==> src/rtl/mc_controller.sv <==
// rtl/mc_controller.sv - multicycle MIPS main control FSM with ALU decoder and memory-ready stalls
module mc_controller (
  input  logic       clk,
  input  logic       reset,
  input  logic [5:0] op,
  input  logic [5:0] funct,
  input  logic       zero,
  input  logic       mem_ready,
  output logic       pcen,
  output logic       iord,
  output logic       memwrite,
  output logic       irwrite,
  output logic       regdst,
  output logic       memtoreg,
  output logic       regwrite,
  output logic       alusrca,
  output logic [1:0] alusrcb,
  output logic       zeroext,
  output logic [1:0] pcsrc,
  output logic [2:0] alucontrol,
  output logic [3:0] state,
  output logic       illegal
);

  localparam logic [5:0] OP_R    = 6'b000000;
  localparam logic [5:0] OP_LW   = 6'b100011;
  localparam logic [5:0] OP_SW   = 6'b101011;
  localparam logic [5:0] OP_BEQ  = 6'b000100;
  localparam logic [5:0] OP_BNE  = 6'b000101;
  localparam logic [5:0] OP_ADDI = 6'b001000;
  localparam logic [5:0] OP_ANDI = 6'b001100;
  localparam logic [5:0] OP_ORI  = 6'b001101;
  localparam logic [5:0] OP_SLTI = 6'b001010;
  localparam logic [5:0] OP_J    = 6'b000010;

  typedef enum logic [3:0] {
    S_FETCH    = 4'd0,
    S_DECODE   = 4'd1,
    S_MEMADR   = 4'd2,
    S_MEMREAD  = 4'd3,
    S_MEMWB    = 4'd4,
    S_MEMWRITE = 4'd5,
    S_EXECUTE  = 4'd6,
    S_ALUWB    = 4'd7,
    S_BRANCH   = 4'd8,
    S_IEXEC    = 4'd9,
    S_IWB      = 4'd10,
    S_JUMP     = 4'd11
  } state_e;

  state_e     state_q, state_d;
  logic       illegal_q, illegal_d;
  logic [2:0] funct_alu, imm_alu;
  logic       funct_ok, imm_zext;

  // ALU operation decode for R-type funct and I-type opcodes; IR is stable so IWB can re-decode op
  always_comb begin
    funct_ok = 1'b1;
    case (funct)
      6'b100000: funct_alu = 3'b010;
      6'b100010: funct_alu = 3'b110;
      6'b100100: funct_alu = 3'b000;
      6'b100101: funct_alu = 3'b001;
      6'b101010: funct_alu = 3'b111;
      default: begin
        funct_alu = 3'b010;
        funct_ok  = 1'b0;
      end
    endcase
    case (op)
      OP_ANDI: imm_alu = 3'b000;
      OP_ORI:  imm_alu = 3'b001;
      OP_SLTI: imm_alu = 3'b111;
      default: imm_alu = 3'b010;
    endcase
    imm_zext = (op == OP_ANDI) || (op == OP_ORI);
  end

  // Next-state selection; unsupported op or funct aborts to FETCH and raises the sticky flag
  always_comb begin
    state_d   = S_FETCH;
    illegal_d = illegal_q;
    case (state_q)
      S_FETCH:    state_d = mem_ready ? S_DECODE : S_FETCH;
      S_DECODE: begin
        case (op)
          OP_LW, OP_SW:                       state_d = S_MEMADR;
          OP_R:                               state_d = S_EXECUTE;
          OP_BEQ, OP_BNE:                     state_d = S_BRANCH;
          OP_ADDI, OP_ANDI, OP_ORI, OP_SLTI:  state_d = S_IEXEC;
          OP_J:                               state_d = S_JUMP;
          default: begin
            state_d   = S_FETCH;
            illegal_d = 1'b1;
          end
        endcase
      end
      S_MEMADR:   state_d = (op == OP_SW) ? S_MEMWRITE : S_MEMREAD;
      S_MEMREAD:  state_d = mem_ready ? S_MEMWB : S_MEMREAD;
      S_MEMWRITE: state_d = mem_ready ? S_FETCH : S_MEMWRITE;
      S_EXECUTE: begin
        state_d = funct_ok ? S_ALUWB : S_FETCH;
        if (!funct_ok) illegal_d = 1'b1;
      end
      S_IEXEC:    state_d = S_IWB;
      default:    state_d = S_FETCH;
    endcase
  end

  // State and sticky illegal flag; asynchronous active-low reset returns to FETCH
  always_ff @(posedge clk or negedge reset) begin
    if (!reset) begin
      state_q   <= S_FETCH;
      illegal_q <= 1'b0;
    end else begin
      state_q   <= state_d;
      illegal_q <= illegal_d;
    end
  end

  // Moore decode from state; strobes gated by mem_ready/zero and forced low while reset is held
  always_comb begin
    pcen       = 1'b0;
    iord       = 1'b0;
    memwrite   = 1'b0;
    irwrite    = 1'b0;
    regdst     = 1'b0;
    memtoreg   = 1'b0;
    regwrite   = 1'b0;
    alusrca    = 1'b0;
    alusrcb    = 2'b00;
    zeroext    = 1'b0;
    pcsrc      = 2'b00;
    alucontrol = 3'b010;
    case (state_q)
      S_FETCH: begin
        alusrcb = 2'b01;
        irwrite = mem_ready;
        pcen    = mem_ready;
      end
      S_DECODE:   alusrcb = 2'b11;
      S_MEMADR: begin
        alusrca = 1'b1;
        alusrcb = 2'b10;
      end
      S_MEMREAD:  iord = 1'b1;
      S_MEMWB: begin
        memtoreg = 1'b1;
        regwrite = 1'b1;
      end
      S_MEMWRITE: begin
        iord     = 1'b1;
        memwrite = 1'b1;
      end
      S_EXECUTE: begin
        alusrca    = 1'b1;
        alucontrol = funct_alu;
      end
      S_ALUWB: begin
        regdst   = 1'b1;
        regwrite = 1'b1;
      end
      S_BRANCH: begin
        alusrca    = 1'b1;
        alucontrol = 3'b110;
        pcsrc      = 2'b01;
        pcen       = (op == OP_BNE) ? ~zero : zero;
      end
      S_IEXEC: begin
        alusrca    = 1'b1;
        alusrcb    = 2'b10;
        alucontrol = imm_alu;
        zeroext    = imm_zext;
      end
      S_IWB: begin
        regwrite   = 1'b1;
        alucontrol = imm_alu;
        zeroext    = imm_zext;
      end
      S_JUMP: begin
        pcsrc = 2'b10;
        pcen  = 1'b1;
      end
      default: ;
    endcase
    pcen     = pcen & reset;
    irwrite  = irwrite & reset;
    memwrite = memwrite & reset;
    regwrite = regwrite & reset;
  end

  assign state   = state_q;
  assign illegal = illegal_q;

endmodule
==> config.mk <==
export PLATFORM = asap7
export DESIGN_NAME = mc_controller
export DESIGN_NICKNAME = d
export VERILOG_FILES = /design/src/rtl/mc_controller.sv
export SDC_FILE = /design/constraint.sdc
export NUM_CORES = 1
export LEC_CHECK = 0
export ABC_CLOCK_PERIOD_IN_PS = 301
export BUFFER_PORTS_ARGS = -buffer_cell BUFx2_ASAP7_75t_R
export CORE_AREA = 0.5 0.5 6 6.2
export CORNER = TC
export CTS_CLUSTER_DIAMETER = 30
export CTS_CLUSTER_SIZE = 25
export DETAILED_ROUTE_END_ITERATION = 8
export DIE_AREA = 0 0 6.5 6.7
export GPL_TIMING_DRIVEN = 0
export PLACE_DENSITY = 0.67
export SETUP_SLACK_MARGIN = 15.0
export SLEW_MARGIN = 20
export SYNTH_ARGS = -nofsm -noshare
export SYNTH_HDL_FRONTEND = slang
export SYNTH_SLANG_ARGS = --single-unit
==> constraint.sdc <==
# times in ps, capacitances in fF
create_clock -name clk -period 301 [get_ports clk]
set_input_delay 30.1 -clock clk [delete_from_list [all_inputs] [get_ports clk]]
set_output_delay 30.1 -clock clk [all_outputs]
set_load 10 [all_outputs]
Word level (Yosys, flattened, before mapping)
Cells that the tools add are included.
W data, S select, Z words.
{"block": "classes", "n_reduce_logical": 15, "bitwise_logic": 5, "eq_ne": 27, "mux": 26}
{"op": "$eq A6 B6 Y1 const B", "n": 7}
{"op": "$pmux W4 S7", "n": 1}
{"op": "$eq A6 B4 Y1 const B", "n": 4}
{"op": "$pmux W4 S5", "n": 1}
{"op": "$pmux W3 S3", "n": 2}
{"op": "$eq A4 B3 Y1 const B", "n": 4}
{"op": "$eq A4 B4 Y1 const B", "n": 4}
{"op": "$mux W1", "n": 13}
{"op": "$eq A6 B3 Y1 const B", "n": 2}
{"op": "$mux W3", "n": 4}
{"op": "$pmux W3 S4", "n": 1}
{"op": "$reduce_or A10 Y1", "n": 1}
{"op": "$reduce_or A2 Y1", "n": 5}
{"op": "$eq A4 B2 Y1 const B", "n": 2}
{"op": "$reduce_or A4 Y1", "n": 2}
{"op": "$eq A6 B2 Y1 const B", "n": 1}
{"op": "$logic_not A6 Y1", "n": 1}
{"op": "$pmux W2 S3", "n": 1}
{"op": "$reduce_or A5 Y1", "n": 1}
{"op": "$and A1 B1 Y1", "n": 4}
{"op": "$eq A4 B1 Y1 const B", "n": 1}
{"op": "$logic_not A4 Y1", "n": 1}
{"op": "$ne A2 B2 Y1 const B", "n": 2}
{"op": "$pmux W2 S2", "n": 1}
{"op": "other kinds (7)", "n": 7}
{"block": "word_totals", "ff_bits": 5, "output_inout_bits": 21, "elab_cells": 75}

Longest topological paths before layout
Gate-level depths: netlist of the first run.
{"block": "depth", "depth_word": 5, "depth_mapped": 5, "mapped_depth_nobuf": 4}

Worst setup path after synthesis of the first run
Ideal clock, no wire load.
{"block": "synth_timing", "path_kind": "flip-flop to output port", "start": "reg state_q[3], in the netlist state[3]", "end": "out pcen", "slack_ps": -24.0, "path_stages_with_launch": 5, "arrival_time_ps": 294.9, "required_time_ps": 270.9, "n_path_buf": 0, "cell_sequence": "DFFASRHQNx1 INVx2 AND2x2 AND3x1 AO32x1"}
{"block": "synth_between", "elab_chain_len": 3, "elab_cells_between_ends": 5, "cone_classes": "eq/ne (2); mux (1); bitwise (1); reduce/logical (1)"}
{"item": "from (decl)", "line": "51", "rtl": "state_e state_q, state_d;"}
{"item": "from (signal assigned)", "line": "116", "rtl": "state_q <= state_d;"}
{"item": "$eq A4 B4 Y1 or $logic_not A4 Y1 (tied branches)", "line": "135", "rtl": "case (state_q)"}
{"item": "$pmux W1 S3 *", "line": "135"}
{"item": "$and A1 B1 Y1 *", "line": "186", "rtl": "pcen = pcen & reset;"}
{"item": "to (decl)", "line": "9", "rtl": "output logic pcen,"}
Every way passes the cells marked *; elsewhere a longest branch is shown, timed or not.

Final worst setup path of the first run
{"block": "layout_timing", "start": "reg state_q[3], in the netlist state[3]", "end": "out alucontrol[0]"}
{"block": "layout_between", "elab_chain_len": 3, "elab_cells_between_ends": 6, "cone_classes": "eq/ne (4); mux (1); reduce/logical (1)"}
{"item": "$eq A4 B4 Y1", "line": "135"}
{"item": "$reduce_or A2 Y1 (no line)"}
{"item": "$pmux W3 S3 *", "line": "135"}
{"item": "to (decl)", "line": "20", "rtl": "output logic [2:0] alucontrol,"}
Marked as above.

==> results of run 1 <==
-- power by group through the flow --
stage / Sequential (W) / Combinational [W] / Clock, W
after floorplan: 0.0000288 / 0.000131 / 0
after global placement: 0.0000301 / 0.000159 / 0
after detailed placement: 0.0000301 / 0.000160 / 0
after CTS: 0.0000253 / 0.000197 / 0.0000333
after global routing: 0.0000261 / 0.000227 / 0.0000350
final: 0.0000256 / 0.000221 / 0.0000338
-- through the flow --
| step | power, W | instance area, um2 |
|---|---|---|
| detailed placement | 0.000190 | 15.6 |
| global route | 0.000288 | 18.9 |
| floorplan | 0.000160 | 12.0 |
| finish | 0.000280 | 18.9 |
| CTS | 0.000255 | 17.9 |
| global placement | 0.000189 | 15.6 |
-- placed cells by master (no fill, tap or decap), types with 2 or more instances in the layout --
| cell type | netlist | layout |
|---|---|---|
| NOR2x1 | 6 | 5 |
| BUFx2 | 5 | 30 |
| NAND2x1 | 5 | 5 |
| AND2x2 | 7 | 7 |
| AOI21x1 | 2 | 2 |
| OR3x1 | 3 | 3 |
| BUFx6f | 1 | 14 |
| BUFx4f | 0 | 2 |
| BUFx3 | 1 | 15 |
| AND3x2 | 0 | 2 |
| XOR2x2 | 2 | 2 |
| OA21x2 | 4 | 4 |
| AO21x1 | 4 | 4 |
| INVx5 | 0 | 2 |
| AOI22x1 | 2 | 2 |
| TIEHIx1 | 1 | 5 |
| OR2x2 | 2 | 2 |
| AND3x1 | 14 | 12 |
| INVx1 | 12 | 12 |
| DFFASRHQNx1 | 5 | 5 |
| OR4x1 | 3 | 3 |
| AND4x1 | 10 | 9 |
| AND4x2 | 2 | 3 |
-- registers in the layout (all words and copies together) (netlist names) --
name and cells:
illegal 1, state 4
-- cell families (layout without fill, tap and decap cells) --
| kind of cell | count (synthesis) | in the layout | synth area share (%) |
|---|---|---|---|
| AND/OR/NAND/NOR | 56 | 56 | 45.9 |
| buffers and inverters | 22 | 78 | 11.2 |
| other | 1 | 5 | 0.378 |
| AO/OA/AOI/OAI | 20 | 20 | 21.8 |
| flip-flops | 5 | 5 | 16.4 |
| XOR/XNOR | 3 | 3 | 4.29 |
-- layout make-up --
class	instances	area, um2	share of cell area (%)
timing repair buffer	52	4.99	26.3
tie	5	0.219	1.16
tap	40	1.17	6.16
sequential	5	1.90	10.0
clock buffer	4	0.423	2.23
inverter	15	0.787	4.16
multi-input combinational	79	8.62	45.5
buffer	7	0.831	4.39
-- cell usage after synthesis (2+ instances only) --
master	count
INVx1	12
BUFx2	5
AND5x1	2
AO21x1	4
OA21x2	4
NAND2x1	5
AND4x1	10
AND4x2	2
OR2x2	2
AND3x1	14
OR4x1	3
XOR2x2	2
NOR2x1	6
DFFASRHQNx1	5
INVx2	3
AOI22x1	2
AND2x2	7
AO32x1	2
AOI21x1	2
OR3x1	3
-- routing by layer --
layer / GRT usage [%] / vias up
M3: 18.8 / 71
M7: 0 / -
M1: - / 500
M5: 2.57 / 0
M4: 1.46 / 18
M6: 0 / 0
M2: 17.3 / 670
-- path summary, 6_finish.rpt --
path	from	endpoint	slack [ps]	cells after the start
min in group clk	op[2]	illegal$_DFFE_PN0P_	37	4
max in group asynchronous	reset	state[0]$_DFF_PN0_	282	2
max	state[3]$_DFF_PN0_	alucontrol[0]	-3	7
min	reset	illegal$_DFFE_PN0P_	5	2
min reg2reg	illegal$_DFFE_PN0P_	illegal$_DFFE_PN0P_	71	1
max reg2reg	state[0]$_DFF_PN0_	state[3]$_DFF_PN0_	30	7
-- what timing repair did --
item                                    CTS  global route
endpoints found under the hold margin     5             0
pin swaps                                 4             3
setup buffers                             9             8
endpoints found under the setup margin    9            11
cloned                                    0             0
gates resized for setup                  32            13
hold buffers                              1             0
==> reports/metrics.cfg, run 1 <==
[timing]
finalSetupViolations=2
tightest_slew_ps=50.6
hold_viol=0
finClkSkew_ps=1.66
min_period_ps=304
fin_crit_sh_pct=101
rsz0062_at_grt=yes
hold_slack_ps=5.09
clock.fmax_mhz=3290
maxSlewHeadroom_pct=84.2
slew_viol_final=0
setup_tns_ps=-3.72
setup_ws_ps=-3.41

[setup_path]
critical_path.top_delay_family=buffers and inverters
cp_slowest_cell=DFFASRHQNx1
worst_setup_path_start_kind=flop
slowest_delay_ps=60
crit_top_cell=BUFx6f
crit_path_end_kind=output port
cp_cell_sequence=BUFx6f -> INVx5 -> AND5x2 -> AND3x1 -> BUFx6f -> AO221x2 -> BUFx6f
cp.required_ps=271
path_class=reg -> out
crit_buf_inv=4
arrival_ps=274
crit_fanout=6

[layout]
area_growth_pct=63.7
n_antenna_cell=0
drive_gt1_share_pct=55.1
nFillCells=171
fin_nets=184
fin_cells=207
fin_util_pct=64.3

[power]
intPower_w=0.000141
p_comb_share_pct=78.8
clkPwrFrac_pct=12.1
power.switching_fraction_pct=49.6
vdd_drop_max_mv=9.86
sequentialPowerShare_pct=9.1
power_switching_w=0.000139
power.leakage_nw=20.7
p_per_area_nw_per_um2=14800

[global_routing]
grt_max_degree=11
grt-ovfl-total=0
track_usage_pct=8.28
grt_pass1_vias=1163
grt_pass1_wl_um=467

[routing]
drc_errors=0
wl_m2_um=111
vias=1259
dr_wl_m3_um=156
ant_nets=0
m4_length_um=22
dr.pass1.iters=2
top_layer_used=M5
viasPerCell=6.08
drt-total-wl_um=299
wl_per_cell_um=1.44
drt_iter0_markers=29

[run_status]
outcome=complete, but fails checks
violations=setup timing

[clock_network]
path_clk_slew_ps=15
clkLatencyLatePin_ps=37
cts.sinks=5
clock_path_buffers=2
h-tree-depth=1
cts_root_buffer=BUFx2
cts_tree=built
cts_buffers=3

[place]
dp_slack_ps=5.03
placedCellCount=185
place.gp.congestion=0.469
numPortBuffers=34
hpwl_um=223

[synthesis]
synth_ff_type=DFFASRHQNx1
syn_area_per_cell_um2=0.108
synth_top_area_cell=DFFASRHQNx1
synthesis.area_um2=11.6
synthArstFlopShare_pct=100
synth.ff_latch_count=5
seq_area_frac_synth_pct=16.4
synth_top_area_share_pct=16.4
synth_cell_types=32
syn_inst=107
synth_area_leaders=DFFASRHQNx1 (16%), AND3x1 (11%), AND4x1 (8.8%)
yosys_warnings=1

[floorplanning]
io_pins=37
die_h_um=6.70
die_w_um=6.50
fp.dieArea_um2=43.6
core_area_um2=29.5
start_util_pct=39.3
rows=20

[worst_hold_path]
hp-class=in -> async

[job]
cap_violations=0

No activity file was read; power rests on OpenSTA's default activity.
==> run 2, diff against run 1 <==
==> config.mk (replaced) <==
export PLATFORM = asap7
export DESIGN_NAME = mc_controller
export DESIGN_NICKNAME = d
export VERILOG_FILES = /design/src/rtl/mc_controller.sv
export SDC_FILE = /design/constraint.sdc
export NUM_CORES = 1
export LEC_CHECK = 0
export ABC_CLOCK_PERIOD_IN_PS = 301
export BUFFER_PORTS_ARGS = -buffer_cell BUFx2_ASAP7_75t_R
export CORE_AREA = 0.5 0.5 7.1 7.3
export CORNER = TC
export CTS_CLUSTER_DIAMETER = 30
export CTS_CLUSTER_SIZE = 25
export DETAILED_ROUTE_END_ITERATION = 8
export DIE_AREA = 0 0 7.6 7.8
export SETUP_SLACK_MARGIN = 15.0
export SYNTH_ARGS = -nofsm -noshare
export SYNTH_HDL_FRONTEND = slang
export SYNTH_SLANG_ARGS = --single-unit
==> reports/metrics.cfg, run 2 (synthesized netlist as in run 1, its figures left out) <==
[timing]
hold_viol=0
tightest_slew_ps=51.0
rsz0062_at_grt=yes
finClkSkew_ps=2.27
hold_slack_ps=7.17
maxSlewHeadroom_pct=84.1
min_period_ps=287
slew_viol_final=0
setup_tns_ps=0
setup_ws_ps=13.9
clock.fmax_mhz=3480
fin_crit_sh_pct=95.4
finalSetupViolations=0

[clock_network]
cts_tree=built
path_clk_slew_ps=14
cts_buffers=3
cts_root_buffer=BUFx2
clock_path_buffers=2
clkLatencyLatePin_ps=36
cts.sinks=5
h-tree-depth=1

[setup_path]
reg2regPathDepth=6
path_class=reg -> out
crit_path_end_kind=output port
r2r_start=state[1]$_DFF_PN0_
slowest_delay_ps=66
reg2reg_to=state[3]$_DFF_PN0_
arrival_ps=257
cp_slowest_cell=DFFASRHQNx1
r2r_slack_ps=40
cp_cell_sequence=BUFx3 -> INVx2 -> AND4x2 -> AND2x4 -> AO221x2 -> BUFx6f
cp.required_ps=271
worst_setup_path_start_kind=flop
crit_fanout=3

[floorplanning]
io_pins=37
core_area_um2=44.1
start_util_pct=26.2
fp.dieArea_um2=59.3
rows=25
die_w_um=7.60
die_h_um=7.80

[routing]
vias=1259
drt-total-wl_um=307
viasPerCell=6.02
dr.pass1.iters=3
drt_iter0_markers=26
ant_nets=0
wl_per_cell_um=1.47
drc_errors=0

[power]
p_per_area_nw_per_um2=14100
power.leakage_nw=17.8
vdd_drop_max_mv=2.72
power.total_w=0.000254

[place]
hpwl_um=246
dp_slack_ps=26.9
numPortBuffers=36
place.gp.congestion=0.554

[global_routing]
grt_pass1_wl_um=516
track_usage_pct=6.80
grt-ovfl-total=0
grt_max_degree=14
grt_pass1_vias=1179

[layout]
drive_gt1_share_pct=52.8
most-common-layout-cells=BUFx2 (34), INVx1 (12), AND3x1 (11)
area_growth_pct=55.5
nFillCells=207
final_common_cell=BUFx2
fin_nets=176
largest_register_ffs=4
n_antenna_cell=0
multiInputGateArea_um2=8.73
seqCellArea_um2=1.90

[worst_hold_path]
hp-class=in -> async

[job]
cap_violations=0

[run_status]
outcome=finished, final reports clean

run 2: cell types whose count changed in the layout (fill, tap and decap cells not counted), moves of 2 or more:
cell	change
INVx5	-2
BUFx3	-5
BUFx2	+4
BUFx6f	-6
run 2: report_power, final:
part           switching, W  leakage [nW]  total (W)  internal (W)
clock network    0.00000888         0.512  0.0000328     0.0000240
logic              0.000117          16.4   0.000195     0.0000778
registers        0.00000487         0.816  0.0000262     0.0000213
run 2: worst max path at each step:
stage | startpoint | endpoint | slack [ps] | cells after the start
after floorplan | state[1]$_DFF_PN0_ | alucontrol[2] | 6 | 4
after global placement | state[1]$_DFF_PN0_ | alucontrol[0] | 32 | 5
after detailed placement | state[1]$_DFF_PN0_ | alucontrol[0] | 27 | 5
after CTS | state[1]$_DFF_PN0_ | alucontrol[0] | 12 | 6
after global routing | state[1]$_DFF_PN0_ | alucontrol[0] | 6 | 6
final | state[1]$_DFF_PN0_ | alucontrol[0] | 14 | 6
run 2: stage by stage:
step,cell area [um2],util [%],cells
after global placement,16.1,36.5,197
after floorplan,12.0,-,111
final,18.0,40.8,209
after CTS,17.7,40.1,207
after detailed placement,16.1,36.5,197
after global routing,18.0,40.8,209
run 2: final cells by class:
type                    count  share of cell area [%]
well taps                  50                    8.11
multi-input cells          79                    48.6
repair buffers             51                    25.2
flip-flops and latches      5                    10.5
clock buffers               4                    2.35
inverters                  15                    3.97
tie cells                   5                    1.22
run 2: repair_timing:
| action | CTS | global route |
|---|---|---|
| resized for setup | 20 | 5 |
| endpoints found under the setup margin | 7 | 9 |
| setup buffers | 5 | 2 |
| hold buffers | 1 | 0 |
| pin swaps | 3 | 0 |
| endpoints found under the hold margin | 5 | 0 |
run 2: routing by layer:
layer / part of all wire (%) / wire length [um] / up-vias / global-route usage (%)
M1: - / - / 484 / -
M2: 40 / 122 / 671 / 15.1
M3: 47 / 143 / 83 / 13.4
M4: 9.4 / 29 / 21 / 2.88
M5: 3.6 / 11 / 0 / 1.60
M6: 0 / 0 / 0 / 0
M7: 0 / 0 / - / 0
run 2: worst max-delay path, delay by kind of cell, from the launching register on:
kind	cells	cell delay (ps)
AND/OR/NAND/NOR	2	59
buffers and inverters	3	61
flip-flops	1	66
AO/OA/AOI/OAI	1	32
